### config.mk
export PLATFORM = asap7
export DESIGN_NAME = silife_sync_controller
export DESIGN_NICKNAME = d
export VERILOG_FILES = /design/src/rtl/silife_sync_controller.sv
export SDC_FILE = /design/constraint.sdc
export NUM_CORES = 1
export LEC_CHECK = 0
export ABC_AREA = 1
export BUFFER_PORTS_ARGS = -buffer_cell BUFx4_ASAP7_75t_R
export CORE_MARGIN = 2.5
export CORE_UTILIZATION = 30
export CORNER = TC
export CTS_CLUSTER_SIZE = 14
export DETAILED_ROUTE_END_ITERATION = 8
export PLACE_DENSITY_LB_ADDON = 0.08
export SLEW_MARGIN = 20
export SYNTH_ARGS = -nofsm -noshare
export SYNTH_HDL_FRONTEND = slang
export SYNTH_SLANG_ARGS = --single-unit
### constraint.sdc
# times in ps, capacitances in fF
create_clock -name clk -period 720 [get_ports clk]
set_input_delay 144 -clock clk [delete_from_list [all_inputs] [get_ports clk]]
set_output_delay 144 -clock clk [all_outputs]
set_load 1 [all_outputs]
### src/rtl/silife_sync_controller.sv
// silife_sync_controller
//
// Sequencer for one inter-tile edge-exchange boundary. Per exchange it raises
// the sync-active strobe, emits WIDTH+1 sync clock pulses (one per cell plus the
// corner), waits for the receivers to drain, then releases the bus and reports
// either done (one-cycle pulse) or a sticky timeout error.
//
// Ports
//   clk            system clock
//   reset          synchronous, active-high reset
//   i_start        one-cycle exchange request (accepted only when idle)
//   i_abort        immediate return to idle, highest priority
//   i_half_period  sync clock half-period in clk cycles (floored to 4)
//   i_rx_busy      OR of all receiver busy flags on this boundary
//   o_sync_clk     registered sync clock
//   o_sync_active  registered sync-active strobe
//   o_busy         high whenever the sequencer is not idle
//   o_done         one-cycle pulse on successful completion
//   o_error        sticky drain timeout flag
//   o_bit_count    rising edges issued in the current exchange
module silife_sync_controller #(
  parameter int WIDTH    = 32,
  parameter int DIV_BITS = 8,
  parameter int TIMEOUT  = 1024,
  localparam int BC_W    = $clog2(WIDTH + 2)
) (
  input  logic                clk,
  input  logic                reset,
  input  logic                i_start,
  input  logic                i_abort,
  input  logic [DIV_BITS-1:0] i_half_period,
  input  logic                i_rx_busy,
  output logic                o_sync_clk,
  output logic                o_sync_active,
  output logic                o_busy,
  output logic                o_done,
  output logic                o_error,
  output logic [BC_W-1:0]     o_bit_count
);

  // One counter serves both the half-period phases and the drain timeout, so it
  // must be wide enough for whichever limit is larger.
  localparam int CNT_MAX = (TIMEOUT > (1 << DIV_BITS)) ? TIMEOUT : (1 << DIV_BITS);
  localparam int CNT_W   = $clog2(CNT_MAX + 1);

  localparam logic [BC_W-1:0]  LAST_BIT = BC_W'(WIDTH + 1);
  localparam logic [CNT_W-1:0] TO_LAST  = CNT_W'(TIMEOUT - 1);

  typedef enum logic [2:0] {
    IDLE     = 3'd0,
    SETUP    = 3'd1,
    CLK_HIGH = 3'd2,
    CLK_LOW  = 3'd3,
    DRAIN    = 3'd4
  } state_e;

  state_e                state_q, state_d;
  logic [CNT_W-1:0]      cnt_q, cnt_d;
  logic [DIV_BITS-1:0]   h_q, h_d;
  logic [BC_W-1:0]       bc_q, bc_d;
  logic                  sclk_q, sclk_d;
  logic                  act_q, act_d;
  logic                  busy_q, busy_d;
  logic                  done_q, done_d;
  logic                  err_q, err_d;

  logic [DIV_BITS-1:0]   h_eff;
  logic [CNT_W-1:0]      h_m1;
  logic                  phase_end;
  logic                  drain_ok;
  logic                  drain_to;

  // Floor of 4 keeps every phase visible through the receivers' two-flop
  // synchronizer plus edge detector.
  assign h_eff = (i_half_period < DIV_BITS'(4)) ? DIV_BITS'(4) : i_half_period;

  // cnt_q is cleared on entry to a state and counts cycles spent there, so a
  // phase of H cycles ends on the edge where cnt_q reaches H-1.
  assign h_m1      = CNT_W'(h_q) - CNT_W'(1);
  assign phase_end = (cnt_q == h_m1);

  // Completion wins over timeout if both become true on the same edge.
  assign drain_ok = (cnt_q >= h_m1) && !i_rx_busy;
  assign drain_to = (cnt_q == TO_LAST);

  // State and output registers. h_q is pure data and needs no reset.
  always_ff @(posedge clk) begin
    if (reset) begin
      state_q <= IDLE;
      cnt_q   <= '0;
      bc_q    <= '0;
      sclk_q  <= 1'b0;
      act_q   <= 1'b0;
      busy_q  <= 1'b0;
      done_q  <= 1'b0;
      err_q   <= 1'b0;
    end else begin
      state_q <= state_d;
      cnt_q   <= cnt_d;
      bc_q    <= bc_d;
      sclk_q  <= sclk_d;
      act_q   <= act_d;
      busy_q  <= busy_d;
      done_q  <= done_d;
      err_q   <= err_d;
    end
    h_q <= h_d;
  end

  // Next-state logic.
  always_comb begin
    state_d = state_q;
    if (i_abort) begin
      state_d = IDLE;
    end else begin
      unique case (state_q)
        IDLE: begin
          if (i_start) state_d = SETUP;
        end
        SETUP: begin
          if (phase_end) state_d = CLK_HIGH;
        end
        CLK_HIGH: begin
          // After the corner pulse the low half-period is spent in DRAIN, so
          // the minimum drain time doubles as the final low phase.
          if (phase_end) state_d = (bc_q == LAST_BIT) ? DRAIN : CLK_LOW;
        end
        CLK_LOW: begin
          if (phase_end) state_d = (bc_q < LAST_BIT) ? CLK_HIGH : DRAIN;
        end
        DRAIN: begin
          if (drain_ok || drain_to) state_d = IDLE;
        end
        default: state_d = IDLE;
      endcase
    end

    cnt_d = (state_d != state_q) ? '0 : cnt_q + CNT_W'(1);
    if (state_q == IDLE) cnt_d = '0;
  end

  // Registered output values.
  always_comb begin
    h_d    = h_q;
    bc_d   = bc_q;
    sclk_d = sclk_q;
    act_d  = act_q;
    done_d = 1'b0;
    err_d  = err_q;
    busy_d = (state_d != IDLE);
    if (i_abort) begin
      sclk_d = 1'b0;
      act_d  = 1'b0;
    end else begin
      unique case (state_q)
        IDLE: begin
          if (i_start) begin
            h_d    = h_eff;
            err_d  = 1'b0;
            bc_d   = '0;
            act_d  = 1'b1;
            sclk_d = 1'b0;
          end
        end
        SETUP: begin
          if (phase_end) begin
            sclk_d = 1'b1;
            bc_d   = bc_q + BC_W'(1);
          end
        end
        CLK_HIGH: begin
          if (phase_end) sclk_d = 1'b0;
        end
        CLK_LOW: begin
          if (phase_end && (bc_q < LAST_BIT)) begin
            sclk_d = 1'b1;
            bc_d   = bc_q + BC_W'(1);
          end
        end
        DRAIN: begin
          if (drain_ok) begin
            act_d  = 1'b0;
            done_d = 1'b1;
          end else if (drain_to) begin
            act_d  = 1'b0;
            err_d  = 1'b1;
          end
        end
        default: begin
          sclk_d = 1'b0;
          act_d  = 1'b0;
        end
      endcase
    end
  end

  assign o_sync_clk    = sclk_q;
  assign o_sync_active = act_q;
  assign o_busy        = busy_q;
  assign o_done        = done_q;
  assign o_error       = err_q;
  assign o_bit_count   = bc_q;

endmodule

# Yosys cells after proc, flatten, opt, wreduce, memory -nomap -nowiden
# Index checks and enable logic that the tools add are counted.
dict set report op_classes {
  order_cmp 3
  n_addsub 3
  mux 26
  n_eq_ne 15
  bitwise_logic 3
  n_reduce_logical 17
}
# cell n
set ops {}
lappend ops {{2-to-1 mux 3 bit} 8}
lappend ops {{2-to-1 mux 6 bit} 3}
lappend ops {{case mux 6 bit (3 select lines)} 1}
lappend ops {{case mux 3 bit (5 select lines)} 1}
lappend ops {{AND reduction 5 bit} 3}
lappend ops {{!= test 2 bit, second input constant} 6}
lappend ops {{adder 11 x 1 -> 11 bit, second input constant} 1}
lappend ops {{equality test 11 x 10 -> 1 bit, second input constant} 1}
lappend ops {{equality test 11 bit} 1}
lappend ops {{>= comparator 11 bit} 1}
lappend ops {{2-to-1 mux 1 bit} 10}
lappend ops {{OR reduction 3 bit} 3}
lappend ops {{subtractor 8 x 1 -> 9 bit, second input constant} 1}
lappend ops {{less-than comparator 8 x 3 -> 1 bit, second input constant} 1}
lappend ops {{adder 6 x 1 -> 6 bit, second input constant} 1}
lappend ops {{equality test 3 x 2 -> 1 bit, second input constant} 2}
lappend ops {{equality test 6 bit, second input constant} 1}
lappend ops {{less-than comparator 6 bit, second input constant} 1}
lappend ops {{AND reduction 3 bit} 2}
lappend ops {{nonzero test 3 bit} 2}
lappend ops {{case mux 1 bit (5 select lines)} 1}
lappend ops {{equality test 3 x 1 -> 1 bit, second input constant} 1}
lappend ops {{equality test 3 bit, second input constant} 1}
lappend ops {{zero test 3 bit} 1}
lappend ops {{other kinds (10)} 13}
dict set report totals {
  out_inout_bits 11
  elab_cells 76
  inputBits 13
  regBits 33
}

# Logic depth before layout (Yosys ltp)
# Gate-level depths: netlist of run 1.
dict set report logic_depth {
  word_depth 9
  depth_mapped 17
  depth_no_buf 15
}

# Least setup slack after synthesis of run 1
# Ideal clock, no wire load.
dict set report synth_path {
  kind {register to register}
  from {register h_q[0]}
  to {register cnt_q[0]}
  path_stages_with_launch 18
  setup_time_ps 20.1
  n_path_buf 2
  path_slack_ps 294.4
  required_ps 699.9
  arrival_ps 405.5
  synth_period_minus_slack_ps 425.6
  cell_sequence {DFFHQNx1 -> BUFx6f -> NAND2x2 -> NOR2x2 -> NAND2x2 -> INVx2 -> AOI21x1 -> NOR2x1 -> AOI21x1 -> NAND2x2 -> NOR2x2 -> NOR2x1 -> NOR2x1 -> AOI21x1 -> XOR2x2 -> NAND3x2 -> BUFx12f -> NOR2x2}
}
dict set report synth_between {
  elab_chain_cells 9
  word_cells_on_any_way 13
  cone_classes {add/sub: 1; order compare: 1; eq/ne: 2; mux: 6; reduce/logical: 3}
}
# element line
set synth_lines {}
lappend synth_lines {{start: declaration} 59} ;# logic [DIV_BITS-1:0] h_q, h_d;
lappend synth_lines {{start signal: assignment} 107} ;# h_q <= h_d;
lappend synth_lines {{subtractor 8 x 1 -> 9 bit (*)} 79} ;# assign h_m1 = CNT_W'(h_q) - CNT_W'(1);
lappend synth_lines {{>= comparator 11 bit} 83} ;# assign drain_ok = (cnt_q >= h_m1) && !i_rx_busy;
lappend synth_lines {{logical AND 1 bit} 83}
lappend synth_lines {{logical OR 1 bit} 132} ;# if (drain_ok || drain_to) state_d = IDLE;
lappend synth_lines {{2-to-1 mux 3 bit} 132}
lappend synth_lines {{case mux 3 bit (5 select lines) (*)} 116} ;# unique case (state_q)
lappend synth_lines {{2-to-1 mux 3 bit (*)} 113} ;# if (i_abort) begin
lappend synth_lines {{!= test 3 bit (*)} 138} ;# cnt_d = (state_d != state_q) ? '0 : cnt_q + CNT_W'(1);
lappend synth_lines {{OR reduction 3 bit (no source line) (*)} n/a}
lappend synth_lines {{end signal: assignment} 99} ;# cnt_q <= cnt_d;
lappend synth_lines {{end: declaration} 58} ;# logic [CNT_W-1:0] cnt_q, cnt_d;
# Mark *: on every way between the ends. The rest lies on a longest branch, timed or not.
# A chain may end at the register's enable or synchronous reset.

# Worst setup path in the final report of run 1
dict set report layout_path {
  from {register h_q[0]}
  to {register cnt_q[5]}
}
# Same word-level chain as after synthesis.

==> run summary, run 1 <==
=================================================================================================================
Remaining antenna violation count after routing ....................................................            0
Share of Yosys cell area claimed by the top area cell type .........................................        24.1%
Detailed-route DRC error count .....................................................................            0
Total vias in the final route ......................................................................         2565
# resized after CTS ................................................................................            0
Number of synthesized register bits ................................................................           33
Number of hold buffers added after CTS .............................................................            0
H-tree lvl count ...................................................................................            2
Ranking of synthesized cells by instance count ..................................................... INVx1_ASAP7_75t_R, NOR2x1_ASAP7_75t_R, NAND2x1_ASAP7_75t_R
Worst Hold End ..................................................................................... o_sync_active
Count of cells along the worst hold path ...........................................................            3
Overall global routing resource usage ..............................................................        3.29%
Number of filler instances in the final layout .....................................................          656
Global-route wire length before repair .............................................................      1.18 mm
Number of diodes added for antenna fixing ..........................................................            0
Routed len/inst ....................................................................................      1.57 um
Final GP Congestion ................................................................................        0.534
Number of max-capacitance violations reported ......................................................            0
Type of element capturing the critical path ........................................................         flop
Highest ir drop seen on vdd ........................................................................      1.04 mV
Synth-to-layout area growth ........................................................................        11.6%
Max transition margin ..............................................................................        51.1%
Cell with the most instances after synthesis ....................................................... INVx1_ASAP7_75t_R
Combinational family with the most area after synthesis ............................................ simple AND/OR/NAND/NOR gates
Reg-to-reg endpoint ................................................................................     cnt_q[5]
I/O pin count ......................................................................................           24
Largest area contributor in the synthesized netlist ................................................ DFFHQNx1_ASAP7_75t_R
Buffers added on ports .............................................................................           23
CORE AREA ..........................................................................................     130 um^2
Clk sinks ..........................................................................................           33
CP arrival .........................................................................................       567 ps
Minimum period implied by the final worst setup slack ..............................................       517 ps
Number of vias per cell ............................................................................         5.69
Count of unique library cells instantiated by Yosys ................................................           29
Worst hold path type ............................................................................... flop to flop
Grt ovf ............................................................................................            0
Post-synth design cell area ........................................................................    40.0 um^2
Clock buffers created by TritonCTS .................................................................            5
Largest net degree at the start of global routing ..................................................           18
Share of the clock period used by the worst path ...................................................        71.8%
Mean post-synth cell area ..........................................................................   0.115 um^2
Primary flip-flop cell chosen by synthesis mapping ................................................. DFFHQNx1_ASAP7_75t_R
Cell-by-cell listing of the critical path .......................................................... NAND2x2 -> NOR2x2 -> NAND2x2 -> NOR2x2 -> XOR2x2 -> AOI21x1 -> NAND2x2 -> NOR2x2 -> NOR2x1 -> NOR2x1 -> AOI21x1 -> XOR2x2 -> NAND3x2 -> NOR2x1
Util after Layout ..................................................................................        34.2%
Unrepaired setup endpoints after global routing ....................................................        false
Launch instance of the worst register-to-register path .............................................       h_q[0]
Number of endpoints with negative hold slack in the final report ...................................            0
Pre-antenna DRT Iters ..............................................................................            2
Worst-margin pin slew ..............................................................................       156 ps
Power per standard cell area ....................................................................... 3710 nW/um^2
Number of buffers between clock root and the deepest sink ..........................................            2
Die area ...........................................................................................     274 um^2
Leakage power total ................................................................................      38.1 nW
Startpoint of the lowest-slack hold path ........................................................... o_sync_active
Cell with the largest stage delay on the worst path ................................................ DFFHQNx1_ASAP7_75t_R
Final setup margin .................................................................................       203 ps
Post-place instance area ...........................................................................    43.5 um^2
Detailed Route Iter0 Violations ....................................................................           26
Number of global-route vias before repair ..........................................................         2400
Initial core utilization ...........................................................................        30.7%
Insertion delay of the later-clocked pin in the worst-skew pair ....................................        58 ps
Area share of and/or/nand/nor cells after synthesis ................................................        37.5%
Result of the run .................................................................................. finished, final reports clean
Clock Pin Slew Worst Setup and Hold Paths ..........................................................        22 ps
Xor and xnor fraction of the mapped netlist area ...................................................        7.62%
Post-Syn Instances .................................................................................          349
Root buf cell ...................................................................................... BUFx4_ASAP7_75t_R
Final net count ....................................................................................          379
Warnings, synthesis ................................................................................            1
Die Height .........................................................................................      16.5 um
Syn nets ...........................................................................................          362
Fraction of layout instances using a drive strength above 1 ........................................        24.0%
Worst setup SP type ................................................................................         flop
Total routed wirelength ............................................................................       708 um
Worst slack, placed ................................................................................       207 ps
Compound-gate portion of the synthesized area ......................................................        20.9%
Share of the yosys chip area belonging to registers ................................................        24.1%
Layout Skew ........................................................................................      4.70 ps
Worst Setup Path Type .............................................................................. flop to flop
Reg2reg setup slack ................................................................................       203 ps
Cells taking the most area after synthesis ......................................................... DFFHQNx1_ASAP7_75t_R, NOR2x1_ASAP7_75t_R, AOI21x1_ASAP7_75t_R
Placement Rows .....................................................................................           42
Clock tree from TritonCTS ..........................................................................         done
Async set or reset register ratio after synthesis ..................................................           0%
Arithmetic-cell share of the synthesized area counting full adders, half adders and majority gates .           0%
Post-CTS Setup Bufs ................................................................................            0
FMAX ...............................................................................................     1.93 GHz
Max incr delay on CP ...............................................................................        91 ps
Cell count of the worst reg-to-reg path ............................................................           14
Worst path required time ...........................................................................       770 ps
Design area ........................................................................................    44.6 um^2
Count of endpoints failing setup in the final report ...............................................            0
Half-perimeter wire length after placement .........................................................       596 um
Final number of max-transition violations ..........................................................            0
Worst hold margin ..................................................................................      69.5 ps
Largest driver fanout on the critical path .........................................................           11
Die width ..........................................................................................      16.5 um
Setup TNS after final layout .......................................................................         0 ps
=================================================================================================================
-- final cells by class --
class,count,area [um^2],area share (%)
Clock buffer,7,1.06,2.38
Inverter,60,2.65,5.95
Sequential cell,33,9.62,21.6
Tap cell,84,2.45,5.49
Clock inverter,1,0.0729,0.163
Multi-Input combinational cell,243,26.4,59.2
Timing Repair Buffer,23,2.35,5.26
-- kinds of logic after synthesis --
family | after synthesis
xor+xnor | 19
compound gates | 75
flops | 33
buf+inv | 73
simple gates | 149
-- per-layer routing --
metal,wire length [um],global-route usage [%]
M2,323,7.45
M3,308,5.66
M4,62,2.21
M5,14,0.839
M6,0,0
M7,0,0
-- power by group --
group / total [mW] / switching [mW] / internal [mW]
clock network: 0.0502 / 0.0208 / 0.0294
logic: 0.0516 / 0.0313 / 0.0202
registers: 0.0637 / 0.00604 / 0.0577
total: 0.165 / 0.0581 / 0.107
-- sequential cells by signal, summed over array words and instances, names as in the netlist --
| signal | cells |
|---|---|
| cnt_q | 11 |
| h_q | 8 |
| o_bit_count | 6 |
| state_q | 3 |
| o_busy | 1 |
| o_done | 1 |
| o_error | 1 |
| o_sync_active | 1 |
| o_sync_clk | 1 |
-- layout by cell type (no fill, tap or decap) --
master                netlist  layout
OA211x2_ASAP7_75t_R         1       1
NOR3x1_ASAP7_75t_R          4       4
NOR2x1_ASAP7_75t_R         45      45
INVx3_ASAP7_75t_R           0       1
AND3x1_ASAP7_75t_R         10      10
AND2x2_ASAP7_75t_R         15      15
AO21x1_ASAP7_75t_R         17      17
NAND2x1_ASAP7_75t_R        39      39
OR4x1_ASAP7_75t_R           2       2
INVx1_ASAP7_75t_R          58      58
BUFx4_ASAP7_75t_R           0      28
BUFx24_ASAP7_75t_R          0       1
DFFHQNx1_ASAP7_75t_R       33      33
AOI211x1_ASAP7_75t_R        2       2
OAI21x1_ASAP7_75t_R        21      21
BUFx4f_ASAP7_75t_R          1       1
OA21x2_ASAP7_75t_R          2       2
AND4x1_ASAP7_75t_R          1       1
XNOR2x2_ASAP7_75t_R         2       2
NOR2x2_ASAP7_75t_R         13      13
XOR2x2_ASAP7_75t_R         17      17
NAND3x1_ASAP7_75t_R         6       6
AOI22x1_ASAP7_75t_R         1       1
INVx2_ASAP7_75t_R           2       2
AOI21x1_ASAP7_75t_R        31      31
NAND2x2_ASAP7_75t_R         4       4
NAND3x2_ASAP7_75t_R         1       1
OR3x1_ASAP7_75t_R           9       9
-- stage by stage --
step	total power, mW	instances
after detailed placement	0.118	443
after floorplan	0.114	349
final	0.165	451
after CTS	0.168	451
after global routing	0.172	451
after global placement	0.118	443
-- worst max-delay path: cells and delay by family, from the launching register on --
kind | cells | cell delay, ps
AO/OA/AOI/OAI | 2 | 30
flip-flops | 1 | 91
XOR/XNOR | 2 | 74
AND/OR/NAND/NOR | 10 | 304
-- how the worst max path moves through the flow --
stage,from,endpoint,cells past startpoint
2_1_floorplan,h_q[0],cnt_q[0],17
3_3_place_gp,h_q[0],cnt_q[5],14
3_5_place_dp,h_q[0],cnt_q[5],14
4_1_cts,h_q[0],cnt_q[5],14
5_1_grt,h_q[0],cnt_q[5],14
6_report,h_q[0],cnt_q[5],14
Note: power is estimated with default switching activity, not from simulation.
==> inputs of run 2 (changes only) <==
- clock period: 720 -> 476 ps (I/O delays scaled with it)
==> run 2 against run 1 <==
Net effect:
- clock power grew 6.4%
- utilization grew 0.58 points
- largest cell class unchanged
- first-iteration DRC count grew 50%
- critical path type unchanged
- critical endpoint is now o_bit_count[2]
- non-clock buffer count grew 13
- clock-buffer cell count is the same
- worst setup slack lost 170 ps
==> run summary, run 2 (synthesis results as in run 1) <==
===============================================================================
Placement Rows ...................................................           42   unchanged
Cell Count Post-Placement ........................................          450   +1.6%
Logic pwr share ..................................................        37.5%   +6.3 points
Share of the clock period used by the worst path .................        94.1%   +22 points
CP arrival .......................................................       503 ps   -64 ps
Number of buffers between clock root and the deepest sink ........            2   unchanged
Die area .........................................................     274 um^2   unchanged
Insertion delay of the later-clocked pin in the worst-skew pair ..        57 ps   -2 ps
Detailed Route Iter0 Violations ..................................           39   +50%
Cell with the largest stage delay on the worst path .............. DFFHQNx1_ASAP7_75t_R
Cell-by-cell listing of the critical path ........................ NAND2x2 -> NOR2x2 -> NAND2x2 -> NOR2x2 -> INVx2 -> NAND2x1 -> OAI21x1 -> NOR2x1 -> NAND2x1 -> AOI211x1 -> NAND2x1 -> BUFx3 -> NOR2x1 -> OA21x2
Max transition margin ............................................        51.3%   +0.20 points
I/O pin count ....................................................           24   unchanged
Share of total power in sequential cells .........................        39.6%   +1.1 points
Routed wl M3 .....................................................       318 um   +3.2%
H-tree lvl count .................................................            2   unchanged
Cell count of the worst reg-to-reg path ..........................           14   unchanged
Remaining antenna violation count after routing ..................            0   unchanged
Clock Pin Slew Worst Setup and Hold Paths ........................        21 ps   about the same
Power per standard cell area ..................................... 5120 nW/um^2   +38%
Number of global-route vias before repair ........................         2471   +3.0%
Largest driver fanout on the critical path .......................           10   -1
CORE AREA ........................................................     130 um^2   unchanged
Initial core utilization .........................................        30.7%   unchanged
Clock buffers created by TritonCTS ...............................            5   unchanged
Power share of the clock group ...................................        22.9%   -7.4 points
Commonest non-fill, non-tap cell in the layout ................... INVx1_ASAP7_75t_R
Fraction of layout instances using a drive strength above 1 ......        26.4%   +2.4 points
Top library cells by usage in the layout, fill and taps aside .... INVx1_ASAP7_75t_R, NOR2x1_ASAP7_75t_R, NAND2x1_ASAP7_75t_R
Launch instance of the worst register-to-register path ...........       h_q[3]
Leakage power total ..............................................      39.5 nW   +3.8%
Root buf cell .................................................... BUFx4_ASAP7_75t_R
Wire length on M4 ................................................        64 um   +3.2%
Highest ir drop seen on vdd ......................................      1.63 mV   +56%
Pre-antenna DRT Iters ............................................            3   +1
Detailed-route DRC error count ...................................            0   unchanged
Reg-to-reg endpoint .............................................. o_bit_count[2]
Clock tree from TritonCTS ........................................         done
Most numerous cell on the critical path .......................... NAND2x1_ASAP7_75t_R
Total internal power .............................................     0.146 mW   +37%
Total routed wirelength ..........................................       744 um   +5.1%
Routed len/inst ..................................................      1.61 um   +2.4%
Clk sinks ........................................................           33   unchanged
Unrepaired setup endpoints after global routing ..................        false
Die Height .......................................................      16.5 um   unchanged
Number of endpoints with negative hold slack in the final report .            0   unchanged
Worst-margin pin slew ............................................       156 ps   -0.639 ps
Worst path required time .........................................       531 ps   -239 ps
Layout Skew ......................................................      3.40 ps   -1.30 ps
Die width ........................................................      16.5 um   unchanged
Worst Setup Path Type ............................................ flop to flop
Sum of internal, switching and leakage power .....................     0.233 mW   +41%
Half-perimeter wire length after placement .......................       622 um   +4.4%
Switching Fraction ...............................................        37.0%   +1.9 points
Number of vias per cell ..........................................         5.71   +0.45%
Final setup margin ...............................................      28.2 ps   -175 ps
Sequential cell area .............................................    9.62 um^2   unchanged
FMAX .............................................................     2.23 GHz   +15%
Final GP Congestion ..............................................        0.539   +0.97%
Overall global routing resource usage ............................        3.45%   +0.16 points
Number of diodes added for antenna fixing ........................            0   unchanged
Non-filler cells, final ..........................................          463   +2.7%
Type of element capturing the critical path ......................         flop
Minimum period implied by the final worst setup slack ............       448 ps   -69.3 ps
Final net count ..................................................          392   +3.4%
Largest net degree at the start of global routing ................           18   unchanged
Final number of max-transition violations ........................            0   unchanged
Number of flip-flops in the largest register .....................           11   unchanged
Register containing the most flip-flops in the final layout ......        cnt_q
Result of the run ................................................ finished, final reports clean
Max incr delay on CP .............................................        68 ps   -23 ps
Worst hold margin ................................................      60.5 ps   -8.98 ps
Count of endpoints failing setup in the final report .............            0   unchanged
Net switching power of the design ................................    0.0860 mW   +48%
Number of hold buffers added after CTS ...........................            0   unchanged
Reg2reg setup slack ..............................................        28 ps   -175 ps
Worst slack, placed ..............................................      17.5 ps   -190 ps
Number of max-capacitance violations reported ....................            0   unchanged
Multi-input gate area in the final layout ........................    26.4 um^2   unchanged
M2 wire length ...................................................       346 um   +7.1%
Setup TNS after final layout .....................................         0 ps   unchanged
Number of filler instances in the final layout ...................          685   +4.4%
Global-route wire length before repair ...........................      1.23 mm   +5.0%
CP Launch Point ..................................................       h_q[3]
Capturing element of the worst setup path ........................ o_bit_count[2]
Buffers added on ports ...........................................           23   unchanged
Grt ovf ..........................................................            0   unchanged
Worst setup SP type ..............................................         flop
Synth-to-layout area growth ......................................        13.5%
Total vias in the final route ....................................         2645   +3.1%
Worst hold path type ............................................. input pin to flop
===============================================================================
run 2: power by group through the flow:
stage	clock (mW)	combinational, mW	sequential, mW
3_3_place_gp	0	0.0873	0.0955
4_1_cts	0.0556	0.0873	0.0921
2_1_floorplan	0	0.0793	0.0934
5_1_grt	0.0581	0.0924	0.0925
3_5_place_dp	0	0.0870	0.0955
6_report	0.0534	0.0872	0.0920
run 2: worst max-delay path, delay by kind of cell, from the launching register on:
kind / cells / cell delay (ps)
AND/OR/NAND/NOR: 9 / 245
AO/OA/AOI/OAI: 3 / 70
flip-flops: 1 / 68
buffers and inverters: 2 / 56
run 2: final cells by class:
type,instances,area share (%)
Timing Repair Buffer,36,7.81
Inverter,60,5.85
Multi-Input combinational cell,243,58.2
Clock buffer,7,1.54
Tap cell,84,5.40
Sequential cell,33,21.2
run 2: routing by layer:
metal | GRT usage (%) | share of wire (%) | vias to the layer above
M1 | - | - | 1146
M2 | 8.13 | 47 | 1417
M3 | 5.78 | 43 | 63
M4 | 2.14 | 8.6 | 19
M5 | 0.911 | 2.0 | 0
M6 | 0 | 0 | 0
M7 | 0 | 0 | -
run 2: worst min path at each step:
| stage | from | end | slack [ps] | cells past startpoint |
|---|---|---|---|---|
| after floorplan | o_bit_count[3] | o_bit_count[3] | 70 | 2 |
| after global placement | o_error | o_error | 69 | 3 |
| after detailed placement | o_sync_active | o_sync_active | 69 | 3 |
| after CTS | reset | o_bit_count[4] | 59 | 2 |
| after global routing | reset | o_bit_count[4] | 58 | 2 |
| final | reset | o_bit_count[1] | 60 | 2 |
run 2: what timing repair did:
action | CTS | global route
hold endpoints to repair | 0 | 0
setup endpoints to repair | 0 | 10
gates resized for setup | 0 | 0
setup buffers | 0 | 6
run 2: through the flow:
stage / instance area [um^2] / util, %
floorplan: 40.0 / -
global placement: 44.1 / 33.8
detailed placement: 44.1 / 33.8
CTS: 44.8 / 34.4
global route: 45.4 / 34.8
finish: 45.4 / 34.8
==> inputs of run 3 (changes only) <==
--- a/config.mk
+++ b/config.mk
@@ -8,5 +8,5 @@
 export ABC_AREA = 1
 export BUFFER_PORTS_ARGS = -buffer_cell BUFx4_ASAP7_75t_R
-export CORE_MARGIN = 2.5
+export CORE_MARGIN = 2
 export CORE_UTILIZATION = 30
 export CORNER = TC
==> constraint.sdc (replaced) <==
# times in ps, capacitances in fF
create_clock -name clk -period 476 [get_ports clk]
set_input_delay 23.8 -clock clk [delete_from_list [all_inputs] [get_ports clk]]
set_output_delay 23.8 -clock clk [all_outputs]
set_load 1 [all_outputs]
==> run 3 against run 2 <==
Net effect:
- clock skew is 0.95 ps higher
- fmax grew 0.63%
- sequential power is essentially flat
- non-clock buffer count is 8 higher
- global-route usage increased by 0.40 points
- critical endpoint unchanged
- highest routed layer unchanged
- combinational power grew 0.5%
- hold slack worse by 56 ps
- routed wire length is 3.4% lower
- critical path depth did not move
==> run summary, run 3 (synthesis results as in run 1) <==
===============================================================================
Result of the run ................................................ finished, final reports clean
Remaining antenna violation count after routing ..................            0   unchanged
Die Height .......................................................      15.5 um   -6.0%
Setup TNS after final layout .....................................         0 ps   unchanged
Launch instance of the worst register-to-register path ...........       h_q[3]
Reg2reg setup slack ..............................................        31 ps   +3 ps
Number of global-route vias before repair ........................         2576   +4.2%
Buffers added on ports ...........................................           23   unchanged
Worst slack, placed ..............................................      18.4 ps   +0.956 ps
Largest driver fanout on the critical path .......................           10   unchanged
Final GP Congestion ..............................................        0.548   +1.7%
Die width ........................................................      15.5 um   -6.0%
Reg-to-reg endpoint .............................................. o_bit_count[2]
Number of flip-flops in the largest register .....................           11   unchanged
Number of vias per cell ..........................................         5.54   -3.1%
Half-perimeter wire length after placement .......................       605 um   -2.8%
Worst hold margin ................................................      4.74 ps   -55.7 ps
Unrepaired setup endpoints after global routing ..................        false
Final net count ..................................................          400   +2.0%
Clock tree from TritonCTS ........................................         done
Worst Setup Path Type ............................................ flop to flop
Global-route wire length before repair ...........................      1.20 mm   -2.4%
Number of buffers between clock root and the deepest sink ........            2   unchanged
Clock Pin Slew Worst Setup and Hold Paths ........................        24 ps   +2 ps
Top library cells by usage in the layout, fill and taps aside .... INVx1_ASAP7_75t_R, NOR2x1_ASAP7_75t_R, NAND2x1_ASAP7_75t_R
Final number of max-transition violations ........................            0   unchanged
Logic pwr share ..................................................        32.7%   -4.8 points
Max transition margin ............................................        51.4%   +0.099 points
Die area .........................................................     242 um^2   -12%
Total routed wirelength ..........................................       719 um   -3.4%
Worst path required time .........................................       531 ps   about the same
Post-place instance area .........................................    44.1 um^2   unchanged
Initial core utilization .........................................        30.8%   +0.14 points
Cell with the largest stage delay on the worst path .............. DFFHQNx1_ASAP7_75t_R
Util after Layout ................................................        35.9%   +1.1 points
Worst-margin pin slew ............................................       156 ps   -0.317 ps
Synth-to-layout area growth ......................................        16.7%
Power share of the clock group ...................................        32.9%   +10 points
Overall global routing resource usage ............................        3.85%   +0.40 points
Max incr delay on CP .............................................        69 ps   about the same
Insertion delay of the later-clocked pin in the worst-skew pair ..        58 ps   about the same
Register containing the most flip-flops in the final layout ......        cnt_q
Leakage power total ..............................................      41.3 nW   +4.5%
Count of endpoints failing setup in the final report .............            0   unchanged
Total vias in the final route ....................................         2613   -1.2%
Worst Hold End ...................................................      o_error
Highest ir drop seen on vdd ......................................      1.59 mV   -2.1%
Design area ......................................................    46.6 um^2   +2.8%
Net switching power of the design ................................    0.0884 mW   +2.7%
Grt ovf ..........................................................            0   unchanged
Cell-by-cell listing of the critical path ........................ NAND2x2 -> NOR2x2 -> NAND2x2 -> INVx2 -> NOR2x1 -> XOR2x2 -> NAND2x1 -> NOR2x1 -> NAND2x1 -> AOI211x1 -> NAND2x1 -> BUFx3 -> NOR2x1 -> OA21x2
Fraction of layout instances using a drive strength above 1 ......        28.1%   +1.7 points
Total internal power .............................................     0.180 mW   +23%
H-tree lvl count .................................................            2   unchanged
Largest net degree at the start of global routing ................           18   unchanged
Share of the clock period used by the worst path .................        93.5%   -0.59 points
Placement Rows ...................................................           42   unchanged
Minimum period implied by the final worst setup slack ............       445 ps   -2.79 ps
Power per standard cell area ..................................... 5750 nW/um^2   +12%
Layout Skew ......................................................      4.35 ps   +0.951 ps
# resized after CTS ..............................................            0   unchanged
FMAX .............................................................     2.25 GHz   +0.63%
Share of total power in sequential cells .........................        34.4%   -5.2 points
Cell count of the worst reg-to-reg path ..........................           14   unchanged
Worst hold path type ............................................. input pin to flop
Detailed-route DRC error count ...................................            0   unchanged
Switching Fraction ...............................................        33.0%   -4.0 points
Pre-antenna DRT Iters ............................................            2   -1
Type of element capturing the critical path ......................         flop
Number of max-capacitance violations reported ....................            0   unchanged
Detailed Route Iter0 Violations ..................................           25   -36%
Count of cells along the worst hold path .........................            3   +1
Clk sinks ........................................................           33   unchanged
Commonest non-fill, non-tap cell in the layout ................... INVx1_ASAP7_75t_R
Root buf cell .................................................... BUFx4_ASAP7_75t_R
I/O pin count ....................................................           24   unchanged
Startpoint of the lowest-slack hold path .........................      i_abort
Worst setup SP type ..............................................         flop
Number of endpoints with negative hold slack in the final report .            0   unchanged
Routed len/inst ..................................................      1.52 um   -5.2%
Number of diodes added for antenna fixing ........................            0   unchanged
CORE AREA ........................................................     130 um^2   -0.47%
Clock buffers created by TritonCTS ...............................            5   unchanged
Final setup margin ...............................................      31.0 ps   +2.79 ps
CP arrival .......................................................       500 ps   -2 ps
===============================================================================
run 3: cell count changes in the layout (fill, tap and decap cells not counted), sizes merged:
cell / previous run / this run
BUF: 43 / 52
run 3: area by class of cell:
cell class,count,area [um^2]
clock buffers,8,1.36
fillers,681,83.2
inverters,60,2.65
multi-input cells,243,26.4
flip-flops and latches,33,9.62
well taps,84,2.45
repair buffers,44,4.14
run 3: through the flow:
| step | instances | total power [mW] |
|---|---|---|
| floorplan | 349 | 0.173 |
| global placement | 450 | 0.183 |
| detailed placement | 450 | 0.182 |
| CTS | 464 | 0.270 |
| global route | 472 | 0.279 |
| finish | 472 | 0.268 |
run 3: worst max-delay path by stage:
stage / from / to / slack [ps] / cells after the start
after floorplan: h_q[0] / cnt_q[0] / 50 / 17
after global placement: h_q[3] / cnt_q[5] / 20 / 15
after detailed placement: h_q[3] / cnt_q[5] / 18 / 14
after CTS: h_q[3] / cnt_q[5] / 13 / 14
after global routing: h_q[3] / o_bit_count[2] / 6 / 14
final: h_q[3] / o_bit_count[2] / 31 / 14
run 3: worst max-delay path, delay by kind of cell, from the launching register on:
kind                   cells  cell delay (ps)
AO/OA/AOI/OAI              2               53
XOR/XNOR                   1               31
buffers and inverters      2               55
flip-flops                 1               69
AND/OR/NAND/NOR            9              231
run 3: timing repair:
item	CTS	global route
endpoints found under the hold margin	9	2
endpoints found under the setup margin	0	11
hold buffers	6	1
setup buffers	0	7
run 3: routing by layer:
metal / wire (um) / share of wire [%] / GRT usage, % / vias to the layer above
M4: 49 / 6.8 / 1.92 / 18
M7: 0 / 0 / 0 / -
M1: - / - / - / 1163
M3: 315 / 44 / 6.75 / 79
M2: 335 / 47 / 9.11 / 1353
M6: 0 / 0 / 0 / 0
M5: 18 / 2.5 / 1.10 / 0
run 3: power groups by stage:
| stage | sequential [mW] | clock (mW) | combinational (mW) |
|---|---|---|---|
| after floorplan | 0.0934 | 0 | 0.0793 |
| after global placement | 0.0957 | 0 | 0.0869 |
| after global routing | 0.0927 | 0.0927 | 0.0933 |
| after detailed placement | 0.0957 | 0 | 0.0866 |
| after CTS | 0.0923 | 0.0899 | 0.0877 |
| final | 0.0923 | 0.0882 | 0.0876 |
